This run uses the ASAP7 PDK with modified .lib files. The gates' delay, capacitance and power values were changed, so the results differ from those of the original ASAP7. The other PDK files (.lef, .gds, wire RC) are unchanged.

**src/rtl/seven_segment_scanner_if.sv**
```systemverilog
// Host-side signal bundle for the seven-segment scanner: display data in,
// shared-decoder code and digit enables out.
interface seven_segment_scanner_if #(
  parameter int unsigned DIGITS = 4
);
  logic                  en;
  logic                  load;
  logic [4*DIGITS-1:0]   data;
  logic                  lz_en;
  logic [3:0]            code;
  logic [DIGITS-1:0]     digit_en;
  logic                  frame_done;
  logic                  pending;

  modport master (
    output en, load, data, lz_en,
    input  code, digit_en, frame_done, pending
  );

  modport slave (
    input  en, load, data, lz_en,
    output code, digit_en, frame_done, pending
  );
endinterface

```
**src/rtl/seven_segment_scanner.sv**
```systemverilog
// Time-multiplexed seven-segment scan controller with per-digit blanking
// interval, leading-zero suppression and frame-synchronous double buffering.
module seven_segment_scanner #(
  parameter int unsigned DIGITS = 4,
  parameter int unsigned DWELL  = 1000,
  parameter int unsigned BLANK  = 16
) (
  input  logic                  clk,
  input  logic                  rst_n,
  seven_segment_scanner_if.slave bus
);
  localparam int unsigned DW   = 4 * DIGITS;
  localparam int unsigned IW   = $clog2(DIGITS);
  localparam int unsigned MAXC = (DWELL > BLANK) ? DWELL : BLANK;
  localparam int unsigned CW   = (MAXC > 1) ? $clog2(MAXC) : 1;

  localparam logic [CW-1:0]     DWELL_LAST = CW'(DWELL - 1);
  localparam logic [CW-1:0]     BLANK_LAST = CW'(BLANK - 1);
  localparam logic [IW-1:0]     IDX_LAST   = IW'(DIGITS - 1);
  localparam logic [DIGITS-1:0] ONE_HOT0   = DIGITS'(1);

  typedef enum logic [1:0] {IDLE, BLANKING, SHOW} state_t;

  state_t              state_q, state_d;
  logic [IW-1:0]       idx_q, idx_d;
  logic [CW-1:0]       cnt_q, cnt_d;
  logic [DW-1:0]       shadow_q, shadow_d;
  logic [DW-1:0]       active_q, active_d;
  logic                pending_q, pending_d;
  logic                frame_done_q, frame_done_d;
  logic [3:0]          code_q, code_d;
  logic [DIGITS-1:0]   digit_en_q, digit_en_d;
  logic [DIGITS-1:0]   blank_mask;

  always_comb begin
    state_d      = state_q;
    idx_d        = idx_q;
    cnt_d        = cnt_q;
    shadow_d     = shadow_q;
    active_d     = active_q;
    pending_d    = pending_q;
    frame_done_d = 1'b0;

    unique case (state_q)
      IDLE: begin
        if (bus.load) active_d = bus.data;
        if (bus.en) begin
          state_d = BLANKING;
          idx_d   = '0;
          cnt_d   = '0;
        end
      end
      BLANKING, SHOW: begin
        if (!bus.en) begin
          state_d = IDLE;
          idx_d   = '0;
          cnt_d   = '0;
          if (pending_q) begin
            active_d  = shadow_q;
            pending_d = 1'b0;
          end
          // Entering IDLE: a coincident load behaves as an IDLE load.
          if (bus.load) begin
            active_d  = bus.data;
            pending_d = 1'b0;
          end
        end else begin
          if (bus.load) begin
            shadow_d  = bus.data;
            pending_d = 1'b1;
          end
          if (state_q == BLANKING) begin
            if (cnt_q == BLANK_LAST) begin
              state_d = SHOW;
              cnt_d   = '0;
            end else begin
              cnt_d = cnt_q + 1'b1;
            end
          end else if (cnt_q == DWELL_LAST) begin
            state_d = BLANKING;
            cnt_d   = '0;
            if (idx_q == IDX_LAST) begin
              idx_d        = '0;
              frame_done_d = 1'b1;
              // Frame boundary: a load here bypasses the shadow entirely.
              if (bus.load) begin
                shadow_d  = shadow_q;
                active_d  = bus.data;
                pending_d = 1'b0;
              end else if (pending_q) begin
                active_d  = shadow_q;
                pending_d = 1'b0;
              end
            end else begin
              idx_d = idx_q + 1'b1;
            end
          end else begin
            cnt_d = cnt_q + 1'b1;
          end
        end
      end
      default: state_d = IDLE;
    endcase
  end

  // Outputs are derived from next-state so they register alongside it.
  always_comb begin
    blank_mask = '0;
    for (int unsigned i = 1; i < DIGITS; i++) begin
      blank_mask[i] = bus.lz_en && ((active_d >> (4 * i)) == '0);
    end
    code_d     = (state_d == IDLE) ? 4'h0 : active_d[{idx_d, 2'b00} +: 4];
    digit_en_d = (state_d == SHOW && !blank_mask[idx_d]) ? (ONE_HOT0 << idx_d) : '0;
  end

  always_ff @(posedge clk or negedge rst_n) begin
    if (!rst_n) begin
      state_q      <= IDLE;
      idx_q        <= '0;
      cnt_q        <= '0;
      shadow_q     <= '0;
      active_q     <= '0;
      pending_q    <= 1'b0;
      frame_done_q <= 1'b0;
      code_q       <= '0;
      digit_en_q   <= '0;
    end else begin
      state_q      <= state_d;
      idx_q        <= idx_d;
      cnt_q        <= cnt_d;
      shadow_q     <= shadow_d;
      active_q     <= active_d;
      pending_q    <= pending_d;
      frame_done_q <= frame_done_d;
      code_q       <= code_d;
      digit_en_q   <= digit_en_d;
    end
  end

  assign bus.code       = code_q;
  assign bus.digit_en   = digit_en_q;
  assign bus.frame_done = frame_done_q;
  assign bus.pending    = pending_q;
endmodule

```
**src/flat_wrapper.sv**
```systemverilog
// flat-port wrapper written by rule: the top's interface ports become plain ports
module seven_segment_scanner_flat 
#(
  parameter int unsigned DIGITS = 4,
  parameter int unsigned DWELL  = 1000,
  parameter int unsigned BLANK  = 16
)
  (clk, rst_n, bus_en, bus_load, bus_data, bus_lz_en, bus_code, bus_digit_en, bus_frame_done, bus_pending);
  seven_segment_scanner_if #(.DIGITS(DIGITS)) bus_i ();
  input  logic clk;
  input  logic rst_n;
  input wire logic [$bits(bus_i.en)-1:0] bus_en;
  input wire logic [$bits(bus_i.load)-1:0] bus_load;
  input wire logic [$bits(bus_i.data)-1:0] bus_data;
  input wire logic [$bits(bus_i.lz_en)-1:0] bus_lz_en;
  output wire logic [$bits(bus_i.code)-1:0] bus_code;
  output wire logic [$bits(bus_i.digit_en)-1:0] bus_digit_en;
  output wire logic [$bits(bus_i.frame_done)-1:0] bus_frame_done;
  output wire logic [$bits(bus_i.pending)-1:0] bus_pending;
  assign bus_i.en = bus_en;
  assign bus_i.load = bus_load;
  assign bus_i.data = bus_data;
  assign bus_i.lz_en = bus_lz_en;
  assign bus_code = bus_i.code;
  assign bus_digit_en = bus_i.digit_en;
  assign bus_frame_done = bus_i.frame_done;
  assign bus_pending = bus_i.pending;
  seven_segment_scanner #(.DIGITS(DIGITS), .DWELL(DWELL), .BLANK(BLANK)) u_core (.clk(clk), .rst_n(rst_n), .bus(bus_i));
endmodule
```
**config.mk**
```make
export PLATFORM = asap7
export DESIGN_NAME = seven_segment_scanner_flat
export DESIGN_NICKNAME = d
export VERILOG_FILES = /design/src/rtl/seven_segment_scanner_if.sv /design/src/rtl/seven_segment_scanner.sv /design/src/flat_wrapper.sv
export SDC_FILE = /design/constraint.sdc
export NUM_CORES = 1
export LEC_CHECK = 0
export BUFFER_PORTS_ARGS = -buffer_cell BUFx4_ASAP7_75t_R
export CELL_PAD_IN_SITES_DETAIL_PLACEMENT = 0
export CELL_PAD_IN_SITES_GLOBAL_PLACEMENT = 1
export CORE_MARGIN = 1.5
export CORE_UTILIZATION = 49
export CORNER = TC
export CTS_BUF_LIST = BUFx4_ASAP7_75t_R BUFx8_ASAP7_75t_R BUFx16f_ASAP7_75t_R
export CTS_CLUSTER_SIZE = 14
export DETAILED_ROUTE_END_ITERATION = 8
export PLACE_DENSITY_LB_ADDON = 0.1
export SLEW_MARGIN = 20
export SYNTH_ARGS = -nofsm -noshare
export SYNTH_HDL_FRONTEND = slang
export SYNTH_SLANG_ARGS = --single-unit
export TC_NLDM_LIB_FILES = /design/modified/asap7sc7p5t_AO_RVT_TT_nldm_211120.lib /design/modified/asap7sc7p5t_INVBUF_RVT_TT_nldm_220122.lib /design/modified/asap7sc7p5t_OA_RVT_TT_nldm_211120.lib /design/modified/asap7sc7p5t_SIMPLE_RVT_TT_nldm_211120.lib /design/modified/asap7sc7p5t_SEQ_RVT_TT_nldm_220123.lib
```
**constraint.sdc**
```tcl
# times in ps, capacitances in fF
create_clock -name clk -period 373 [get_ports clk]
set_clock_uncertainty 20 [all_clocks]
set_input_delay 18.65 -clock clk [delete_from_list [all_inputs] [get_ports clk]]
set_output_delay 18.65 -clock clk [all_outputs]
set_load 5 [all_outputs]
```
**asap7_excerpts/config.mk**
```make
# Excerpt of asap7/config.mk
# The design's config.mk overrides what is set with ?=.
export DONT_USE_CELLS          = *x1p*_ASAP7* *xp*_ASAP7*
export DONT_USE_CELLS          += SDF* ICG*
export IO_PLACER_H             ?= M4
export IO_PLACER_V             ?= M5
export MIN_ROUTING_LAYER       ?= M2
export MIN_CLK_ROUTING_LAYER   ?= M4
export MAX_ROUTING_LAYER       ?= M7
```
**asap7_excerpts/tech.lef**
```lef
# Excerpt of asap7/lef/asap7_tech_1x_201209.lef
LAYER M1
  TYPE ROUTING ;
  DIRECTION VERTICAL ;
  PITCH 0.036 ;
  WIDTH 0.018 ;
END M1
LAYER M2
  TYPE ROUTING ;
  DIRECTION HORIZONTAL ;
  WIDTH 0.018 ;
  PITCH 0.045 0.036 ;
END M2
LAYER M3
  TYPE ROUTING ;
  DIRECTION VERTICAL ;
  PITCH 0.036 ;
  WIDTH 0.018 ;
END M3
LAYER M4
  TYPE ROUTING ;
  DIRECTION HORIZONTAL ;
  PITCH 0.048 ;
  WIDTH 0.024 ;
END M4
LAYER M5
  TYPE ROUTING ;
  DIRECTION VERTICAL ;
  PITCH 0.048 ;
  WIDTH 0.024 ;
END M5
LAYER M6
  TYPE ROUTING ;
  DIRECTION HORIZONTAL ;
  PITCH 0.064 ;
  WIDTH 0.032 ;
END M6
LAYER M7
  TYPE ROUTING ;
  DIRECTION VERTICAL ;
  PITCH 0.064 ;
  WIDTH 0.032 ;
  TYPE ROUTING ;
  DIRECTION VERTICAL ;
END M7
# Excerpt of asap7/lef/asap7sc7p5t_28_R_1x_220121a.lef
SITE asap7sc7p5t
  CLASS CORE ;
  SIZE 0.054 BY 0.270 ;
END asap7sc7p5t
```
**asap7_excerpts/setRC.tcl**
```tcl
# Excerpt of asap7/setRC.tcl
# kohm/um and fF/um, for estimates until the routed wires are extracted.
set_layer_rc -layer M2 -resistance 4.62311E-02 -capacitance 1.84542E-01
set_layer_rc -layer M3 -resistance 3.63251E-02 -capacitance 1.53955E-01
set_layer_rc -layer M4 -resistance 2.03083E-02 -capacitance 1.89434E-01
set_layer_rc -layer M5 -resistance 1.93005E-02 -capacitance 1.71593E-01
set_layer_rc -layer M6 -resistance 1.18619E-02 -capacitance 1.76146E-01
set_layer_rc -layer M7 -resistance 1.25311E-02 -capacitance 1.47030E-01
set_wire_rc -signal -resistance 3.23151E-02 -capacitance 1.73323E-01
set_wire_rc -clock -resistance 5.13971E-02 -capacitance 1.44549E-01
```
**asap7_excerpts/modified/cells.lib**
```liberty
/* Modified .lib (not the original ASAP7 values) */
/* An excerpt, not the whole library; the values are the modified ones that the flow read. Cells:
   for some kinds of gate, the type with the most instances after synthesis of the first run. It
   also covers part of the worst setup path after layout of the first run. Some of that path's arcs
   have their delay table, with only the index points near the path's slews and loads. Of an arc's
   conditions, only those that set its delay on the path are kept. Further tables are examples, with
   their first few index points only. All files have the units and conditions of the first.
   Everything else is left out. */
/* /design/modified/asap7sc7p5t_AO_RVT_TT_nldm_211120.lib (modified) */
library (asap7sc7p5t_AO_RVT_TT_nldm_211120) {
  delay_model : table_lookup;
  capacitive_load_unit (1,ff);
  leakage_power_unit : "1pW";
  time_unit : "1ps";
  voltage_unit : "1V";
  nom_voltage : 0.7;
  lu_table_template (delay_template_7x7_x1) {
    variable_1 : input_net_transition;
    variable_2 : total_output_net_capacitance;
  }
  power_lut_template (power_template_7x7_x1) {
    variable_1 : input_transition_time;
    variable_2 : total_output_net_capacitance;
  }
  cell (AO21x1_ASAP7_75t_R) {
    area : 0.08748;
    leakage_power () {
      value : 67.9465;
    }
    pin (Y) {
      direction : output;
      function : "(A1 * A2) + (B)";
      internal_power () {
        related_pin : "B";
        when : "(!A1 * !A2)";
        rise_power (power_template_7x7_x1) {
          index_1 ("5, 10");
          index_2 ("0.72, 1.44");
          values ( \
            "0.0859112, 0.0893571", \
            "0.0823752, 0.0856264" \
          );
        }
      }
    }
    pin (A1) {
      direction : input;
      capacitance : 0.578266;
      rise_capacitance : 0.578266;
      fall_capacitance : 0.569378;
    }
    pin (A2) {
      direction : input;
      capacitance : 0.592821;
      rise_capacitance : 0.592821;
      fall_capacitance : 0.592394;
    }
    pin (B) {
      direction : input;
      capacitance : 0.593566;
      rise_capacitance : 0.58709;
      fall_capacitance : 0.593566;
    }
  }
  cell (AO31x2_ASAP7_75t_R) {
    area : 0.23328;
    pin (Y) {
      direction : output;
      function : "(A1 * A2 * A3) + (B)";
      timing () {
        related_pin : "B";
        timing_sense : positive_unate;
        timing_type : combinational;
        when : "(A1 * A2 * !A3)";
        cell_fall (delay_template_7x7_x1) {
          index_1 ("5, 10, 20, 40");
          index_2 ("2.88, 5.76, 11.52");
          values ( \
            "12.3048, 15.1615, 20.4037", \
            "13.134, 15.9889, 21.2331", \
            "14.8832, 17.7361, 22.9865", \
            "17.9076, 20.7849, 26.0738" \
          );
        }
      }
    }
    pin (A1) {
      direction : input;
      capacitance : 1.15186;
      rise_capacitance : 1.1393;
      fall_capacitance : 1.15186;
    }
    pin (A2) {
      direction : input;
      capacitance : 1.07218;
      rise_capacitance : 1.07218;
      fall_capacitance : 1.07015;
    }
    pin (A3) {
      direction : input;
      capacitance : 1.06148;
      rise_capacitance : 1.06148;
      fall_capacitance : 1.05852;
    }
    pin (B) {
      direction : input;
      capacitance : 0.948246;
      rise_capacitance : 0.948246;
      fall_capacitance : 0.946968;
    }
  }
}
/* /design/modified/asap7sc7p5t_INVBUF_RVT_TT_nldm_220122.lib (modified) */
library (asap7sc7p5t_INVBUF_RVT_TT_nldm_211120) {
  lu_table_template (delay_template_7x7_x1) {
    variable_1 : input_net_transition;
    variable_2 : total_output_net_capacitance;
  }
  cell (BUFx2_ASAP7_75t_R) {
    area : 0.0729;
    leakage_power () {
      value : 88.6769;
    }
    pin (Y) {
      direction : output;
      function : "A";
      timing () {
        related_pin : "A";
        timing_sense : positive_unate;
        timing_type : combinational;
        cell_rise (delay_template_7x7_x1) {
          index_1 ("5, 10, 20");
          index_2 ("1.44, 2.88");
          values ( \
            "16.1108, 19.265", \
            "17.8019, 20.8899", \
            "20.8752, 23.9841" \
          );
        }
      }
    }
    pin (A) {
      direction : input;
      capacitance : 0.747991;
      rise_capacitance : 0.747991;
      fall_capacitance : 0.747922;
    }
  }
  cell (INVx1_ASAP7_75t_R) {
    area : 0.04374;
    leakage_power () {
      value : 25.0678;
    }
    pin (Y) {
      direction : output;
      function : "!A";
      timing () {
        related_pin : "A";
        timing_sense : negative_unate;
        timing_type : combinational;
        cell_rise (delay_template_7x7_x1) {
          index_1 ("5, 10");
          index_2 ("0.72, 1.44");
          values ( \
            "6.49272, 9.25077", \
            "8.1774, 10.9189" \
          );
        }
      }
    }
    pin (A) {
      direction : input;
      capacitance : 0.638526;
      rise_capacitance : 0.638526;
      fall_capacitance : 0.638236;
    }
  }
}
/* /design/modified/asap7sc7p5t_OA_RVT_TT_nldm_211120.lib (modified) */
library (asap7sc7p5t_OA_RVT_TT_nldm_211120) {
  lu_table_template (delay_template_7x7_x1) {
    variable_1 : input_net_transition;
    variable_2 : total_output_net_capacitance;
  }
  cell (OA211x2_ASAP7_75t_R) {
    area : 0.11664;
    leakage_power () {
      value : 71.3007;
    }
    pin (Y) {
      direction : output;
      function : "(A1 * B * C) + (A2 * B * C)";
      timing () {
        related_pin : "A2";
        timing_sense : positive_unate;
        timing_type : combinational;
        cell_fall (delay_template_7x7_x1) {
          index_1 ("20, 40");
          index_2 ("1.44, 2.88, 5.76, 11.52");
          values ( \
            "32.5721, 36.1704, 41.9518, 51.7422", \
            "38.6331, 42.1869, 47.9707, 57.4955" \
          );
        }
      }
    }
    pin (A1) {
      direction : input;
      capacitance : 0.732138;
      rise_capacitance : 0.724685;
      fall_capacitance : 0.732138;
    }
    pin (A2) {
      direction : input;
      capacitance : 0.775362;
      rise_capacitance : 0.774976;
      fall_capacitance : 0.775362;
    }
    pin (B) {
      direction : input;
      capacitance : 0.590718;
      rise_capacitance : 0.590718;
      fall_capacitance : 0.581323;
    }
    pin (C) {
      direction : input;
      capacitance : 0.606681;
      rise_capacitance : 0.606681;
      fall_capacitance : 0.593784;
    }
  }
  cell (OAI21x1_ASAP7_75t_R) {
    area : 0.11664;
    pin (Y) {
      direction : output;
      function : "(!A1 * !A2) + (!B)";
      timing () {
        related_pin : "A1";
        timing_sense : negative_unate;
        timing_type : combinational;
        cell_rise (delay_template_7x7_x1) {
          index_1 ("10, 20");
          index_2 ("0.72, 1.44, 2.88, 5.76");
          values ( \
            "10.7822, 13.4016, 18.5808, 28.7289", \
            "13.6456, 16.4009, 21.5982, 31.733" \
          );
        }
      }
    }
    pin (A1) {
      direction : input;
      capacitance : 1.6686;
      rise_capacitance : 1.6686;
      fall_capacitance : 1.64558;
    }
    pin (A2) {
      direction : input;
      capacitance : 1.42875;
      rise_capacitance : 1.42875;
      fall_capacitance : 1.42863;
    }
    pin (B) {
      direction : input;
      capacitance : 1.87604;
      rise_capacitance : 1.87283;
      fall_capacitance : 1.87604;
    }
  }
}
/* /design/modified/asap7sc7p5t_SIMPLE_RVT_TT_nldm_211120.lib (modified) */
library (asap7sc7p5t_SIMPLE_RVT_TT_nldm_211120) {
  lu_table_template (delay_template_7x7_x1) {
    variable_1 : input_net_transition;
    variable_2 : total_output_net_capacitance;
  }
  power_lut_template (power_template_7x7_x1) {
    variable_1 : input_transition_time;
    variable_2 : total_output_net_capacitance;
  }
  cell (AND3x1_ASAP7_75t_R) {
    area : 0.08748;
    leakage_power () {
      value : 56.4256;
    }
    pin (Y) {
      direction : output;
      function : "(A * B * C)";
    }
    pin (A) {
      direction : input;
      capacitance : 0.802067;
      rise_capacitance : 0.801179;
      fall_capacitance : 0.802067;
    }
    pin (B) {
      direction : input;
      capacitance : 0.7521;
      rise_capacitance : 0.7521;
      fall_capacitance : 0.735897;
    }
    pin (C) {
      direction : input;
      capacitance : 0.751114;
      rise_capacitance : 0.751114;
      fall_capacitance : 0.733417;
    }
  }
  cell (AND4x2_ASAP7_75t_R) {
    area : 0.11664;
    pin (Y) {
      direction : output;
      function : "(A * B * C * D)";
      timing () {
        related_pin : "D";
        timing_sense : positive_unate;
        timing_type : combinational;
        cell_rise (delay_template_7x7_x1) {
          index_1 ("20, 40");
          index_2 ("1.44, 2.88");
          values ( \
            "34.5391, 38.8047", \
            "37.011, 41.2782" \
          );
        }
      }
    }
    pin (A) {
      direction : input;
      capacitance : 0.807979;
      rise_capacitance : 0.806662;
      fall_capacitance : 0.807979;
    }
    pin (B) {
      direction : input;
      capacitance : 0.749571;
      rise_capacitance : 0.749571;
      fall_capacitance : 0.734702;
    }
    pin (C) {
      direction : input;
      capacitance : 0.746209;
      rise_capacitance : 0.746209;
      fall_capacitance : 0.72955;
    }
    pin (D) {
      direction : input;
      capacitance : 0.76951;
      rise_capacitance : 0.76951;
      fall_capacitance : 0.752254;
    }
  }
  cell (NAND2x1_ASAP7_75t_R) {
    area : 0.08748;
    leakage_power () {
      value : 47.4425;
    }
    pin (Y) {
      direction : output;
      function : "(!A) + (!B)";
      internal_power () {
        related_pin : "B";
        rise_power (power_template_7x7_x1) {
          index_1 ("5, 10, 20");
          index_2 ("0.72, 1.44");
          values ( \
            "0.22104, 0.229833", \
            "0.212344, 0.219233", \
            "0.203742, 0.208984" \
          );
        }
      }
    }
    pin (A) {
      direction : input;
      capacitance : 1.21793;
      rise_capacitance : 1.21793;
      fall_capacitance : 1.17338;
    }
    pin (B) {
      direction : input;
      capacitance : 1.21811;
      rise_capacitance : 1.21628;
      fall_capacitance : 1.21811;
    }
  }
  cell (NAND2x2_ASAP7_75t_R) {
    area : 0.1458;
    pin (Y) {
      direction : output;
      function : "(!A) + (!B)";
      timing () {
        related_pin : "B";
        timing_sense : negative_unate;
        timing_type : combinational;
        cell_fall (delay_template_7x7_x1) {
          index_1 ("20, 40, 80");
          index_2 ("2.88, 5.76, 11.52");
          values ( \
            "8.89398, 11.9804, 17.474", \
            "11.4344, 15.6365, 22.0616", \
            "14.4473, 20.1876, 29.0263" \
          );
        }
      }
    }
    pin (A) {
      direction : input;
      capacitance : 2.36412;
      rise_capacitance : 2.36412;
      fall_capacitance : 2.27247;
    }
    pin (B) {
      direction : input;
      capacitance : 2.50861;
      rise_capacitance : 2.50691;
      fall_capacitance : 2.50861;
    }
  }
  cell (NOR2x1_ASAP7_75t_R) {
    area : 0.08748;
    leakage_power () {
      value : 41.852;
    }
    pin (Y) {
      direction : output;
      function : "(!A * !B)";
      timing () {
        related_pin : "A";
        timing_sense : negative_unate;
        timing_type : combinational;
        cell_rise (delay_template_7x7_x1) {
          index_1 ("5, 10, 20");
          index_2 ("0.72, 1.44");
          values ( \
            "5.88756, 7.66735", \
            "6.84139, 8.63524", \
            "8.3558, 10.3519" \
          );
        }
      }
    }
    pin (A) {
      direction : input;
      capacitance : 1.33181;
      rise_capacitance : 1.28178;
      fall_capacitance : 1.33181;
    }
    pin (B) {
      direction : input;
      capacitance : 1.35285;
      rise_capacitance : 1.35285;
      fall_capacitance : 1.34956;
    }
  }
  cell (OR2x2_ASAP7_75t_R) {
    area : 0.08748;
    leakage_power () {
      value : 75.093;
    }
    pin (Y) {
      direction : output;
      function : "(A) + (B)";
      timing () {
        related_pin : "A";
        timing_sense : positive_unate;
        timing_type : combinational;
        cell_rise (delay_template_7x7_x1) {
          index_1 ("5, 10, 20");
          index_2 ("1.44, 2.88, 5.76");
          values ( \
            "10.4665, 12.3749, 15.789", \
            "11.4644, 13.3819, 16.7975", \
            "13.3693, 15.2621, 18.6763" \
          );
        }
      }
    }
    pin (A) {
      direction : input;
      capacitance : 0.658732;
      rise_capacitance : 0.644095;
      fall_capacitance : 0.658732;
    }
    pin (B) {
      direction : input;
      capacitance : 0.676993;
      rise_capacitance : 0.676993;
      fall_capacitance : 0.675427;
    }
  }
  cell (TIEHIx1_ASAP7_75t_R) {
    area : 0.04374;
    leakage_power () {
      value : 0.31566;
    }
    pin (H) {
      direction : output;
      function : "1";
    }
  }
  cell (XOR2x2_ASAP7_75t_R) {
    area : 0.16038;
    leakage_power () {
      value : 141.184;
    }
    pin (Y) {
      direction : output;
      function : "(A * !B) + (!A * B)";
      timing () {
        related_pin : "A";
        timing_sense : negative_unate;
        timing_type : combinational;
        when : "B";
        cell_rise (delay_template_7x7_x1) {
          index_1 ("40, 80, 160");
          index_2 ("1.44, 2.88, 5.76, 11.52");
          values ( \
            "34.2108, 37.2903, 42.5675, 52.2042", \
            "40.2706, 43.334, 48.6018, 58.2271", \
            "48.9903, 52.0662, 57.3466, 66.9827" \
          );
        }
      }
    }
    pin (A) {
      direction : input;
      capacitance : 1.22471;
      rise_capacitance : 1.11607;
      fall_capacitance : 1.22471;
    }
    pin (B) {
      direction : input;
      capacitance : 1.2928;
      rise_capacitance : 1.2928;
      fall_capacitance : 1.28257;
    }
  }
}
/* /design/modified/asap7sc7p5t_SEQ_RVT_TT_nldm_220123.lib (modified) */
library (asap7sc7p5t_SEQ_RVT_TT_nldm_220123) {
  lu_table_template (delay_template_7x7) {
    variable_1 : input_net_transition;
    variable_2 : total_output_net_capacitance;
  }
  power_lut_template (passive_power_template_7x1) {
    variable_1 : input_transition_time;
  }
  cell (DFFASRHQNx1_ASAP7_75t_R) {
    area : 0.37908;
    leakage_power () {
      value : 225.073;
    }
    pin (QN) {
      direction : output;
      function : "IQN";
      timing () {
        related_pin : "CLK";
        timing_sense : non_unate;
        timing_type : rising_edge;
        cell_fall (delay_template_7x7) {
          index_1 ("40, 80");
          index_2 ("5.76, 11.52, 23.04");
          values ( \
            "68.5571, 84.7845, 113.843", \
            "74.7254, 90.9555, 120.021" \
          );
        }
      }
    }
    pin (CLK) {
      direction : input;
      capacitance : 0.680462;
      rise_capacitance : 0.680462;
      fall_capacitance : 0.677811;
      internal_power () {
        when : "(!D * !RESETN * !SETN * !QN)";
        rise_power (passive_power_template_7x1) {
          index_1 ("5, 10, 20");
          values ( \
            "0.18958, 0.187517, 0.184052" \
          );
        }
      }
    }
    pin (D) {
      direction : input;
      capacitance : 0.825668;
      rise_capacitance : 0.825668;
      fall_capacitance : 0.82137;
    }
    pin (RESETN) {
      direction : input;
      capacitance : 1.08749;
      rise_capacitance : 1.08749;
      fall_capacitance : 1.08387;
    }
    pin (SETN) {
      direction : input;
      capacitance : 1.58679;
      rise_capacitance : 1.58354;
      fall_capacitance : 1.58679;
    }
    ff (IQN,IQNN) {
      clear : "!SETN";
      clocked_on : "CLK";
      next_state : "!D";
      preset : "!RESETN";
    }
  }
}
```
The following results are with the modified .lib, not the original.
Word-level counts from Yosys, hierarchy flattened --
Cells that the tools add are included.
Cells by class: shift-type cells 2, equality and inequality tests 8, add/sub/neg operators 2, mux-type cells 47, order comparisons 1, reductions and logical operators 14
Operators with widths (count):
- two-way mux 16 bit | 12
- two-way mux 10 bit | 5
- logical NOT 16 bit | 3
- one-hot mux 16 bit (2 select lines) | 1
- two-way mux 2 bit | 10
- one-hot mux 10 bit (2 select lines) | 1
- variable part select 16 x 5 -> 4 bit | 1
- two-way mux 1 bit | 13
- adder 10 x 1 -> 10 bit, second input constant | 1
- equality test 10 bit, second input constant | 1
- equality test 10 x 4 -> 1 bit, second input constant | 1
- two-way mux 4 bit | 2
- one-hot mux 2 bit (2 select lines) | 2
- equality test 2 bit, second input constant | 3
- logical AND 1 bit | 4
- logical NOT 2 bit | 2
- inequality test 4 x 3 -> 1 bit, second input constant | 1
- << shifter 1 x 2 -> 4 bit, first input constant | 1
- < comparator 2 x 3 -> 1 bit, second input constant | 1
- AND reduction 3 bit | 1
- adder 2 x 1 -> 2 bit, second input constant | 1
- binary-select mux 1 bit (select 2 bit) | 1
- equality test 2 x 1 -> 1 bit, second input constant | 1
- inequality test 2 bit, second input constant | 1
- 4 further kinds | 4
Storage, ports and cells: input port bits 21, output and inout bits 10, bits in registers 56

Logic depth before layout (Yosys ltp) --
Gate-level depths: netlist of the first run.
word-level depth 14, gate-level depth with buffers 10, depth with buffers taken out 9

Least setup slack after synthesis of the first run --
Ideal clock, no wire load.
path kind flip-flop to flip-flop, start point register u_core.state_q[1], end point register u_core.digit_en_q[2] (netlist: u_core.bus.digit_en[2]), stages on the path, launching flop included 10, data required time 336.8 ps, arrival time 285.7 ps, setup time 16.2 ps, path buffers 2, setup slack 51.1 ps, path through DFFASRHQNx1 BUFx6f OR2x2 BUFx12f OA21x2 OA211x2 OA221x2 AND5x1 OAI21x1 AND4x2
Between the ends: word-level cells in the longest chain between the ends 11
Ends and longest elaborated chain:
- start, declared | RTL line seven_segment_scanner.sv:24 | state_t state_q, state_d;
- start signal, assigned | RTL line seven_segment_scanner.sv:128 | state_q <= state_d;
- equality test 2 x 1 -> 1 bit | RTL line seven_segment_scanner.sv:44, seven_segment_scanner.sv:72
- two-way mux 16 bit | RTL line seven_segment_scanner.sv:72 | if (state_q == BLANKING) begin
- two-way mux 16 bit | RTL line seven_segment_scanner.sv:54 | if (!bus.en) begin
- one-hot mux 16 bit (2 select lines) | RTL line seven_segment_scanner.sv:44 | unique case (state_q)
- logical NOT 16 bit | RTL line seven_segment_scanner.sv:110 | blank_mask[i] = bus.lz_en && ((active_d >> (4 * i)) == '0);
- logical AND 1 bit | RTL line seven_segment_scanner.sv:110
- binary-select mux 1 bit (select 2 bit) | RTL line seven_segment_scanner.sv:113 | digit_en_d = (state_d == SHOW && !blank_mask[idx_d]) ? (ONE_HOT0 << idx_d) : '0;
- two-way mux 1 bit (not written as such) | RTL line seven_segment_scanner.sv:113
- logical NOT 1 bit | RTL line seven_segment_scanner.sv:113
- logical AND 1 bit | RTL line seven_segment_scanner.sv:113
- two-way mux 4 bit * | RTL line seven_segment_scanner.sv:113
- net u_core.digit_en_d[2] | RTL line seven_segment_scanner.sv:32 | logic [DIGITS-1:0] digit_en_q, digit_en_d;
- end signal, assigned | RTL line seven_segment_scanner.sv:136 | digit_en_q <= digit_en_d;
- end, declared | RTL line seven_segment_scanner.sv:32
The timed path passes the listed nets; every way through them passes the cells marked *. The select of a mux whose other input is x is not followed. A chain may end at the register's enable or synchronous reset.

Final worst setup path of the first run --
start point register u_core.state_q[0], end point register u_core.digit_en_q[2] (netlist: u_core.bus.digit_en[2])
The elaborated chain is that of the path after synthesis.

Use of the excerpt's cells after synthesis of the first run --
Instances and area:
- DFFASRHQNx1 | count 56, total area 21.228 sq um
- INVx1 | count 42, total area 1.837 sq um
- NAND2x1 | count 38, total area 3.324 sq um
- AO21x1 | count 37, total area 3.237 sq um
- AND3x1 | count 22, total area 1.925 sq um
- NOR2x1 | count 20, total area 1.750 sq um
- OA211x2 | count 17, total area 1.983 sq um
- OR2x2 | count 15, total area 1.312 sq um
- BUFx2 | count 12, total area 0.875 sq um
- OAI21x1 | count 5, total area 0.583 sq um
- XOR2x2 | count 4, total area 0.642 sq um
- AO31x2 | count 2, total area 0.467 sq um
- NAND2x2 | count 1, total area 0.146 sq um
- AND4x2 | count 1, total area 0.117 sq um
- TIEHIx1 | count 1, total area 0.044 sq um
- other types (26) | count 96, total area 11.431 sq um
- all cells | count 369, total area 50.899 sq um

Cell delays on the worst setup path of the routed design of the first run --
Extracted parasitics: loads include the wires, and delays are computed at the effective capacitance, not at the whole load.
Start of the path: path kind flip-flop to flip-flop, launch clock arrival 64.2 ps
Arcs:
- DFFASRHQNx1 | timing arc CLK -> QN, edges rise -> fall, input wire delay 0.0 ps, slew at the input 41.0 ps, load 8.82 fF, cell delay 76.7 ps
- XOR2x2 | timing arc A -> Y, edges fall -> rise, input wire delay 0.8 ps, slew at the input 60.4 ps, load 4.43 fF, cell delay 43.1 ps
- NAND2x2 | timing arc B -> Y, edges rise -> fall, input wire delay 0.3 ps, slew at the input 21.8 ps, load 3.91 fF, cell delay 10.1 ps
- AO31x2 | timing arc B -> Y, edges fall -> fall, input wire delay 0.4 ps, slew at the input 12.8 ps, load 8.70 fF, cell delay 18.2 ps
- OA211x2 | timing arc C -> Y, edges fall -> fall, input wire delay 1.3 ps, slew at the input 20.3 ps, load 5.21 fF, cell delay 46.7 ps
- OA211x2 | timing arc A2 -> Y, edges fall -> fall, input wire delay 0.3 ps, slew at the input 26.4 ps, load 3.31 fF, cell delay 38.7 ps
- AND4x1 | timing arc D -> Y, edges fall -> fall, input wire delay 0.7 ps, slew at the input 20.5 ps, load 1.88 fF, cell delay 23.1 ps
- OAI21x1 | timing arc A1 -> Y, edges fall -> rise, input wire delay 0.3 ps, slew at the input 15.0 ps, load 2.75 fF, cell delay 19.5 ps
- AND4x2 | timing arc D -> Y, edges rise -> rise, input wire delay 0.4 ps, slew at the input 29.0 ps, load 1.02 fF, cell delay 34.4 ps
End of the path: arrival time 379.0 ps, data required time 407.1 ps, setup slack 28.1 ps

The following results are with the modified .lib, not the original.
==> flow_summary.ini, run 1 <==
[logic_synthesis]
syn_area_per_cell_um2 = 0.1379
synth_top_cell_by_area = DFFASRHQNx1_ASAP7_75t_R
synth_cell_type_count = 41
synthDominantCellAreaShare_pct = 41.71
sequential_share_of_the_synthesized_area_pct = 41.71
synthesis.instances = 369
synth.most_common_cell = DFFASRHQNx1_ASAP7_75t_R
synthesis.area_um2 = 50.90
ys_top_cells_by_count = DFFASRHQNx1_ASAP7_75t_R, INVx1_ASAP7_75t_R, NAND2x1_ASAP7_75t_R
yosys_most_used_dff = DFFASRHQNx1_ASAP7_75t_R
ys_warn_count = 1
yosys_register_bits = 56
async_reset_ff_share_pct = 100.0
synth.area.top_cells = DFFASRHQNx1_ASAP7_75t_R, NAND2x1_ASAP7_75t_R, AO21x1_ASAP7_75t_R

[route]
vias_per_cell = 6.619
dr_total_vias = 3925
routedWlPerCell_um = 1.877
drt_drc_violations_left = 0
firstDrtPassIters = 3
postRouteAntennaNets = 0
drt_first_iter_violations = 105
detail_route.wirelength_um = 1113

[worst_setup_path]
slowest_delay_ps = 77
cp_slowest_cell = DFFASRHQNx1_ASAP7_75t_R
setup.worst_path.class = flop to flop
cp_data_required_time_ps = 407
cp.arrival_ps = 379
reg2reg_to = u_core.bus.digit_en[2]$_DFF_PN0_
crit_path_max_fanout = 9
cp_common_cell = OA211x2_ASAP7_75t_R
cp-end-kind = flop
r2r.worst_path.cells = 8
cp_cell_sequence = XOR2x2, NAND2x2, AO31x2, OA211x2, OA211x2, AND4x1, OAI21x1, AND4x2
critPathLaunchType = flop
critical_path.reg2reg.startpoint = u_core.state_q[0]$_DFF_PN0_
r2r_slack_ps = 28

[timing]
hold_viol = 0
peak_clock_frequency_supported_by_timing_mhz = 2900
worst_hold_slack_ps = 1.178
period_needed_ps = 344.9
maxSlewViolCount = 0
timing.final.crit_share_pct = 92.46
slew_headroom_pct = 60.18
rsz_0062_raised_after_global_routing = no
finalSetupViolations = 0
setup_total_negative_slack_ps = 0
max_slew.worst_pin.slew_ps = 127.4

[hold_path]
hold_path.class = input port to flop
hold-path-endpoint = u_core.active_q[4]$_DFF_PN0_
hold_path_cell_cnt = 4
worstHoldStart = bus_load

[floorplanning]
rows = 37
effective_utilization_at_floorplan_pct = 50.19
dieArea_um2 = 174.0
die_h_um = 13.19
top_level_ports = 31
core_region_area_um2 = 101.4
die_w_um = 13.19

[global_routing]
use_m4_pct = 1.949
number_of_global_route_vias_before_repair = 3695
pin_count_of_the_biggest_net_entering_global_routing = 51
global_route_total_usage_across_every_layer_pct = 7.753
grt_first_pass_wirelength_um = 1797
grt_busiest_layer = M2
global_route.usage.m2_pct = 18.28
grt_overflow = 0
grt_use_m3_pct = 15.79

[final_layout]
final_core_util_pct = 62.59
nets = 539
layout-drive-gt1-share_pct = 37.96
area_delta_synth_final_pct = 24.72
n_antenna_cell = 0

[pwr]
vdd_drop_max_mv = 2.890
power_density_nw_per_um2 = 5635
total_leakage_power_nw = 26.60

[clock_network]
clock_path_buffers = 2
cts_root_buf = BUFx4_ASAP7_75t_R
clkLatencyLatePin_ps = 64
cts_inserted_buffers = 5
clock_sink_total = 56
clock_tree.htree_level_count = 2
clock_tree_from_tritoncts = done
cts.clk_slew.worst_paths_ps = 41

[place]
dp.final_hpwl_um = 781.3
numPortBuffers = 30
final_weighted_congestion_in_routability_driven_placement = 0.5549

[run]
timing.max_cap.violations = 0

[outcome]
run_status = complete, no violations
what timing repair did:
item / CTS / global route
hold buffers: 64 / 1
hold endpoints to repair: 97 / 1
setup buffers: 0 / 0
sequential cells by signal, summed over array words and instances, names as in the netlist:
register	count
u_core.bus.digit_en	4
u_core.shadow_q	16
u_core.state_q	2
u_core.bus.pending	1
u_core.active_q	16
u_core.cnt_q	10
u_core.bus.code	4
u_core.bus.frame_done	1
u_core.idx_q	2
layout make-up:
class | instances | area [um2]
Tie cell | 56 | 2.449
Inverter | 44 | 1.954
Clock inverter | 3 | 0.5395
Timing Repair Buffer | 105 | 8.777
Multi-Input combinational cell | 250 | 25.86
Clock buffer | 5 | 0.5103
Fill cell | 585 | 37.94
Sequential cell | 56 | 21.23
Tap cell | 74 | 2.158
routing by layer:
| metal | wire length, um | vias up |
|---|---|---|
| M7 | 0 | - |
| M4 | 108 | 24 |
| M3 | 554 | 231 |
| M6 | 0 | 0 |
| M1 | - | 1508 |
| M5 | 27 | 0 |
| M2 | 424 | 2162 |
power by group:
group          switching [mW]  total, mW  internal, mW  leakage [nW]
clock network          0.0821      0.104        0.0221         0.595
logic                  0.0751      0.131        0.0555          19.0
registers              0.0174      0.123         0.106          7.04
total                   0.175      0.358         0.183          26.6
stage by stage:
stage               area (um2)  instances  setup WS (ps)  total power, mW
detailed placement       57.59        520          32.36           0.2416
global route             63.48        593          20.80           0.3723
floorplan                53.30        424          51.07           0.2194
finish                   63.48        593          28.13           0.3577
CTS                      63.41        592          31.09           0.3587
global placement         57.59        520          37.50           0.2408
worst max-delay path by stage:
stage | slack (ps) | to | startpoint | cells after the start
CTS | 31 | u_core.bus.digit_en[2]$_DFF_PN0_ | u_core.state_q[0]$_DFF_PN0_ | 8
global route | 21 | u_core.bus.digit_en[2]$_DFF_PN0_ | u_core.state_q[0]$_DFF_PN0_ | 8
detailed placement | 32 | u_core.bus.digit_en[2]$_DFF_PN0_ | u_core.state_q[0]$_DFF_PN0_ | 8
global placement | 37 | u_core.bus.digit_en[2]$_DFF_PN0_ | u_core.state_q[0]$_DFF_PN0_ | 8
floorplan | 51 | u_core.bus.digit_en[2]$_DFF_PN0_ | u_core.state_q[1]$_DFF_PN0_ | 9
finish | 28 | u_core.bus.digit_en[2]$_DFF_PN0_ | u_core.state_q[0]$_DFF_PN0_ | 8
layout by cell type, fill, tap and decap left out, types with 10 or more instances in the layout:
cell,count
OR2x2_ASAP7_75t_R,15
AND3x1_ASAP7_75t_R,22
BUFx2_ASAP7_75t_R,64
AO21x1_ASAP7_75t_R,37
TIEHIx1_ASAP7_75t_R,56
BUFx4_ASAP7_75t_R,35
OA21x2_ASAP7_75t_R,17
OA211x2_ASAP7_75t_R,17
NAND2x1_ASAP7_75t_R,38
AND2x2_ASAP7_75t_R,13
DFFASRHQNx1_ASAP7_75t_R,56
BUFx3_ASAP7_75t_R,10
OR3x1_ASAP7_75t_R,13
INVx1_ASAP7_75t_R,42
NOR2x1_ASAP7_75t_R,20
worst max-delay path, delay by kind of cell (launching register included):
family,cells,cell delay [ps]
AO/OA/AOI/OAI,4,123
XOR/XNOR,1,43
flip-flops,1,77
AND/OR/NAND/NOR,3,67
kinds of logic (layout without fill, tap and decap cells):
group | Yosys count | count (layout) | synth area share [%]
AOI/OAI and AO/OA | 103 | 103 | 23.03
xor gates and xnor gates | 5 | 5 | 1.575
buffers and inverters | 62 | 157 | 7.390
DFF | 56 | 56 | 41.71
other | 1 | 56 | 0.08594
and+or+nand+nor | 142 | 142 | 26.21
Note: power is estimated with default switching activity, not from simulation.
==> run 2: changes to the inputs <==
--- a/config.mk
+++ b/config.mk
@@ -14,4 +14,6 @@
 export CTS_BUF_LIST = BUFx4_ASAP7_75t_R BUFx8_ASAP7_75t_R BUFx16f_ASAP7_75t_R
+export CTS_CLUSTER_DIAMETER = 15
 export CTS_CLUSTER_SIZE = 14
 export DETAILED_ROUTE_END_ITERATION = 8
+export GPL_ROUTABILITY_DRIVEN = 1
 export PLACE_DENSITY_LB_ADDON = 0.1
==> constraint.sdc (replaced) <==
# times in ps, capacitances in fF
create_clock -name clk -period 373 [get_ports clk]
set_clock_uncertainty 20 [all_clocks]
set_input_delay 37.3 -clock clk [delete_from_list [all_inputs] [get_ports clk]]
set_output_delay 37.3 -clock clk [all_outputs]
set_load 5 [all_outputs]
The following results are with the modified .lib, not the original.
==> run 2 against run 1 <==
Sequential share of layout area up 0.71 points. Final area down 2.1%. Register-to-register slack worse by 15 ps. Clock power rose by 5%. Global-route usage shrank 0.23 points. Sequential power about the same. Largest cell class unchanged. Count of clock-buffer cells in the layout unchanged.
==> flow_summary.ini, run 2 (same netlist as run 1, synthesis figures left out) <==
[outcome]
run_status = complete, no violations

[floorplanning]
core_region_area_um2 = 101.4
top_level_ports = 31
die_h_um = 13.19
die_w_um = 13.19
dieArea_um2 = 174.0
rows = 37
effective_utilization_at_floorplan_pct = 50.19

[worst_setup_path]
critPathLaunchType = flop
slowest_delay_ps = 72
r2r_slack_ps = 13
r2r.worst_path.cells = 8
critical_path.reg2reg.startpoint = u_core.state_q[1]$_DFF_PN0_
cp_cell_sequence = INVx1, OA211x2, AO31x2, OA211x2, OA211x2, AND4x1, OAI21x1, AND4x2
cp_slowest_cell = DFFASRHQNx1_ASAP7_75t_R
cp-end-kind = flop
cp.arrival_ps = 391
crit_path_max_fanout = 9
timing.critical_path.buf_inv = 1
reg2reg_to = u_core.bus.digit_en[2]$_DFF_PN0_
cp_common_cell = OA211x2_ASAP7_75t_R
setup.worst_path.class = flop to flop
worst_path_dominant_cell_family = compound AO/OA/AOI/OAI gates
cp_data_required_time_ps = 404

[place]
placedInstanceArea_um2 = 57.56
numPortBuffers = 30
final_weighted_congestion_in_routability_driven_placement = 0.5760
dp.cells = 519
dp.final_hpwl_um = 767

[route]
wl_m3_um = 509
firstDrtPassIters = 3
dr_total_vias = 3883
m4RoutedLength_um = 91
routedWlPerCell_um = 1.898
drt_first_iter_violations = 117
drt_drc_violations_left = 0
detail_route.wirelength_um = 1082
wl_m2_um = 450
vias_per_cell = 6.812
postRouteAntennaNets = 0

[clock_network]
clock_path_buffers = 2
post_cts.resized_instances = 0
cts.hold.buffers_added = 35
cts_root_buf = BUFx4_ASAP7_75t_R
clkLatencyLatePin_ps = 66
clock_tree_from_tritoncts = done
cts_inserted_buffers = 5
clock_tree.htree_level_count = 2
clock_sink_total = 56
cts_setup_buffers = 0
cts.clk_slew.worst_paths_ps = 42

[timing]
worst_hold_slack_ps = 4.364
setup_total_negative_slack_ps = 0
timing.final.crit_share_pct = 96.53
period_needed_ps = 360.1
max_slew.worst_pin.slew_ps = 180.1
peak_clock_frequency_supported_by_timing_mhz = 2777
maxSlewViolCount = 0
hold_viol = 0
finalSetupViolations = 0
slew_headroom_pct = 43.71
rsz_0062_raised_after_global_routing = no

[final_layout]
most_used_cells_in_the_layout_excluding_fill_and_tap_cells = DFFASRHQNx1_ASAP7_75t_R, TIEHIx1_ASAP7_75t_R, BUFx2_ASAP7_75t_R
layout-drive-gt1-share_pct = 35.08
finish.instance_area_um2 = 62.17
num-fill-cells = 549
post_layout_nonfiller_instances = 570
area_delta_synth_final_pct = 22.14
nets = 516
n_antenna_cell = 0
largest_registers = u_core.active_q (16), u_core.shadow_q (16), u_core.cnt_q (10)

[global_routing]
pin_count_of_the_biggest_net_entering_global_routing = 57
grt_first_pass_wirelength_um = 1735
global_route_total_usage_across_every_layer_pct = 7.519
grt_overflow = 0
number_of_global_route_vias_before_repair = 3483

[pwr]
vdd_drop_max_mv = 2.392
power_density_nw_per_um2 = 5703
total_power_mw = 0.3546
total_leakage_power_nw = 25.24

[hold_path]
hold_path.class = input port to flop
hold-path-endpoint = u_core.shadow_q[6]$_DFFE_PN0P_
hold_path_cell_cnt = 4
worstHoldStart = bus_data[6]

[run]
timing.max_cap.violations = 0
run 2: cell count changes in the layout (fill, tap and decap cells not counted):
| cell | previous run | this run |
|---|---|---|
| INVx8_ASAP7_75t_R | 1 | 0 |
| BUFx3_ASAP7_75t_R | 10 | 8 |
| CKINVDCx8_ASAP7_75t_R | 0 | 1 |
| BUFx8_ASAP7_75t_R | 1 | 0 |
| BUFx2_ASAP7_75t_R | 64 | 43 |
| BUFx6f_ASAP7_75t_R | 0 | 1 |
| INVx3_ASAP7_75t_R | 1 | 0 |
| CKINVDCx5p33_ASAP7_75t_R | 1 | 2 |
run 2: per-stage QoR:
| stage | setup slack (ps) | util, % |
|---|---|---|
| 2_1_floorplan | 51.07 | - |
| 3_3_place_gp | 24.82 | 56.76 |
| 3_5_place_dp | 20.21 | 56.76 |
| 4_1_cts | 15.56 | 60.72 |
| 5_1_grt | 7.575 | 61.30 |
| 6_report | 12.94 | 61.30 |
run 2: layer usage:
layer  up-vias  GRT usage, %  part of all wire, %
M2        2195         19.18                   42
M1        1462             -                    -
M4          25         1.635                  8.4
M6           0             0                    0
M7           -             0                    0
M3         201         13.89                   47
M5           0         2.187                  2.9
run 2: worst max path at each step:
stage	start	to	slack (ps)	depth (start not counted)
after global placement	u_core.state_q[1]$_DFF_PN0_	u_core.bus.digit_en[2]$_DFF_PN0_	25	8
after global routing	u_core.state_q[1]$_DFF_PN0_	u_core.bus.digit_en[2]$_DFF_PN0_	8	8
final	u_core.state_q[1]$_DFF_PN0_	u_core.bus.digit_en[2]$_DFF_PN0_	13	8
after floorplan	u_core.state_q[1]$_DFF_PN0_	u_core.bus.digit_en[2]$_DFF_PN0_	51	9
after CTS	u_core.state_q[1]$_DFF_PN0_	u_core.bus.digit_en[2]$_DFF_PN0_	16	8
after detailed placement	u_core.state_q[1]$_DFF_PN0_	u_core.bus.digit_en[2]$_DFF_PN0_	20	8
run 2: worst reg2reg max path: stages (launching register included):
cell and delay [ps]:
DFFASRHQNx1_ASAP7_75t_R 72, INVx1_ASAP7_75t_R 29, OA211x2_ASAP7_75t_R 41, AO31x2_ASAP7_75t_R 20, OA211x2_ASAP7_75t_R 47, OA211x2_ASAP7_75t_R 39, AND4x1_ASAP7_75t_R 25, OAI21x1_ASAP7_75t_R 21
AND4x2_ASAP7_75t_R 35
run 2: final cells by class:
type / count / area [um2] / area share (%)
clock buffers: 5 / 0.5103 / 0.8208
clock inverters: 3 / 0.9623 / 1.548
inverters: 44 / 1.954 / 3.143
multi-input cells: 250 / 25.86 / 41.60
flip-flops and latches: 56 / 21.23 / 34.15
well taps: 74 / 2.158 / 3.471
tie cells: 56 / 2.449 / 3.940
repair buffers: 82 / 7.042 / 11.33
run 2: report_power, final:
part           leakage, nW  total (mW)  switching [mW]  internal (mW)
logic                 17.6       0.123          0.0720         0.0509
clock network        0.630       0.109          0.0858         0.0231
registers             7.04       0.123          0.0172          0.106
==> run 3: changes to the inputs <==
Settings changed: BUFFER_PORTS_ARGS -buffer_cell BUFx4_ASAP7_75t_R to -buffer_cell BUFx2_ASAP7_75t_R.
The following results are with the modified .lib, not the original.
==> run 3 against run 2 <==
The run now ends with negative hold slack unresolved. Total power is 1.2% higher. Largest cell class unchanged. Combinational power hardly changed. Clock power hardly changed. Sequential cell count stayed put. Highest routed layer unchanged. Critical endpoint unchanged. Final area is 1.8% lower. Wire length is 0.74% lower. Global-route usage hardly changed. Critical path type unchanged. Worst hold slack worse by 4.9 ps. Non-clock buffer count is 1 higher. First-iteration DRC count is 21% higher. Setup slack better by 12 ps. Critical path depth stayed put.
==> flow_summary.ini, run 3 (same netlist as run 1, synthesis figures left out) <==
[outcome]
run_status = complete, but fails checks
failed_checks = negative hold slack

[timing]
setup_total_negative_slack_ps = 0
period_needed_ps = 348.0
worst_hold_slack_ps = -0.5381
timing.final.crit_share_pct = 93.31
finalSetupViolations = 0
hold_viol = 2
slew_headroom_pct = 49.94
peak_clock_frequency_supported_by_timing_mhz = 2873
rsz_0062_raised_after_global_routing = no
max_slew.worst_pin.slew_ps = 160.2
maxSlewViolCount = 0

[place]
final_weighted_congestion_in_routability_driven_placement = 0.5994
dp.cells = 520
placedInstanceArea_um2 = 56.89
dp.final_hpwl_um = 780.8
numPortBuffers = 30

[floorplanning]
die_w_um = 13.19
top_level_ports = 31
dieArea_um2 = 174.0
die_h_um = 13.19
rows = 37
effective_utilization_at_floorplan_pct = 50.19
core_region_area_um2 = 101.4

[clock_network]
clock_path_buffers = 2
clock_tree.htree_level_count = 2
cts.clk_slew.worst_paths_ps = 39
cts.hold.buffers_added = 42
cts_inserted_buffers = 5
cts_root_buf = BUFx4_ASAP7_75t_R
post_cts.resized_instances = 0
cts_setup_buffers = 0
clock_sink_total = 56
clkLatencyLatePin_ps = 64
clock_tree_from_tritoncts = done

[global_routing]
grt_busiest_layer = M2
global_route.usage.m2_pct = 17.52
grt_overflow = 0
pin_count_of_the_biggest_net_entering_global_routing = 35
grt_first_pass_wirelength_um = 1747
use_m4_pct = 1.770
grt_use_m3_pct = 15.45
number_of_global_route_vias_before_repair = 3597
global_route_total_usage_across_every_layer_pct = 7.536

[worst_setup_path]
cp_cell_sequence = XOR2x2, NAND2x2, AO31x2, OA211x2, OA211x2, AND4x1, OAI21x1, AND4x2
cp_data_required_time_ps = 402
cp_slowest_cell = DFFASRHQNx1_ASAP7_75t_R
critPathLaunchType = flop
slowest_delay_ps = 76
crit_path_max_fanout = 9
cp_common_cell = OA211x2_ASAP7_75t_R
setup.worst_path.class = flop to flop
cp.arrival_ps = 377
cp-end-kind = flop

[pwr]
vdd_drop_max_mv = 2.954
p_int_mw = 0.1887
total_power_mw = 0.3589
switching_share_pct = 47.41
total_leakage_power_nw = 24.46
switching_power_mw = 0.1701
power_density_nw_per_um2 = 5880
seq_power_share_pct = 34.1
power_frac_clock_pct = 31.1
power.share.combinational_pct = 34.8

[final_layout]
nets = 517
post_layout_nonfiller_instances = 571
layout.cells.most_common = BUFx2_ASAP7_75t_R
n_antenna_cell = 0
finish.instance_area_um2 = 61.03
layout-drive-gt1-share_pct = 35.21
largest_registers = u_core.active_q (16), u_core.shadow_q (16), u_core.cnt_q (10)
most_used_cells_in_the_layout_excluding_fill_and_tap_cells = BUFx2_ASAP7_75t_R, DFFASRHQNx1_ASAP7_75t_R, TIEHIx1_ASAP7_75t_R
area_delta_synth_final_pct = 19.91
num-fill-cells = 546

[route]
dr_total_vias = 3903
detail_route.wirelength_um = 1074
firstDrtPassIters = 4
routedWlPerCell_um = 1.881
postRouteAntennaNets = 0
vias_per_cell = 6.835
drt_drc_violations_left = 0
drt_first_iter_violations = 141

[hold_path]
hold_path.class = input port to async pin

[run]
timing.max_cap.violations = 0
## run 3: per-stage QoR
step | utilization (%) | hold WS (ps) | setup slack [ps]
finish | 60.18 | -0.5381 | 24.97
global route | 60.18 | 1.905 | 21.12
CTS | 60.11 | 0.5023 | 29.50
detailed placement | 56.10 | 26.19 | 35.75
global placement | 56.10 | 25.58 | 39.28
floorplan | - | 1.428 | 51.07
## run 3: layout make-up
class                           count  area [um2]  area share, %
Multi-Input combinational cell    250       25.86          42.38
Sequential cell                    56       21.23          34.78
Timing Repair Buffer               83       6.371          10.44
Tie cell                           56       2.449          4.013
Tap cell                           74       2.158          3.536
Inverter                           44       1.954          3.201
Clock buffer                        6      0.8311          1.362
Clock inverter                      2      0.1750         0.2867
## run 3: worst paths after layout
kind                                                    end                          from  slack (ps)  cells after the start
setup / recovery           u_core.bus.digit_en[2]$_DFF_PN0_   u_core.state_q[0]$_DFF_PN0_          25                      8
hold / removal               u_core.bus.pending$_DFFE_PN0P_                         rst_n        -0.5                      2
setup reg to reg           u_core.bus.digit_en[2]$_DFF_PN0_   u_core.state_q[0]$_DFF_PN0_          25                      8
hold reg to reg                u_core.active_q[3]$_DFF_PN0_  u_core.active_q[3]$_DFF_PN0_          25                      1
max in group asynchronous       u_core.cnt_q[3]$_DFFE_PN0P_                         rst_n         229                      3
min in group clk               u_core.active_q[0]$_DFF_PN0_                   bus_data[0]           5                      4
## run 3: routing by layer
metal | vias up | wire length [um] | share of wire (%)
M1 | 1464 | - | -
M2 | 2166 | 415 | 39
M3 | 245 | 536 | 50
M4 | 28 | 93 | 8.7
M5 | 0 | 29 | 2.7
M6 | 0 | 0 | 0
M7 | - | 0 | 0
## run 3: power groups by stage
stage               Sequential (mW)  Clock (mW)  Combinational (mW)
global placement              0.125           0               0.115
global route                  0.124       0.119               0.131
finish                        0.122       0.112               0.125
detailed placement            0.125           0               0.115
CTS                           0.122       0.114               0.124
floorplan                     0.122           0              0.0971
## run 3: critical path, delay by kind of cell, from the launching register on
family           cells  cell delay, ps
AO/OA/AOI/OAI        4             125
XOR/XNOR             1              42
flip-flops           1              76
AND/OR/NAND/NOR      3              68
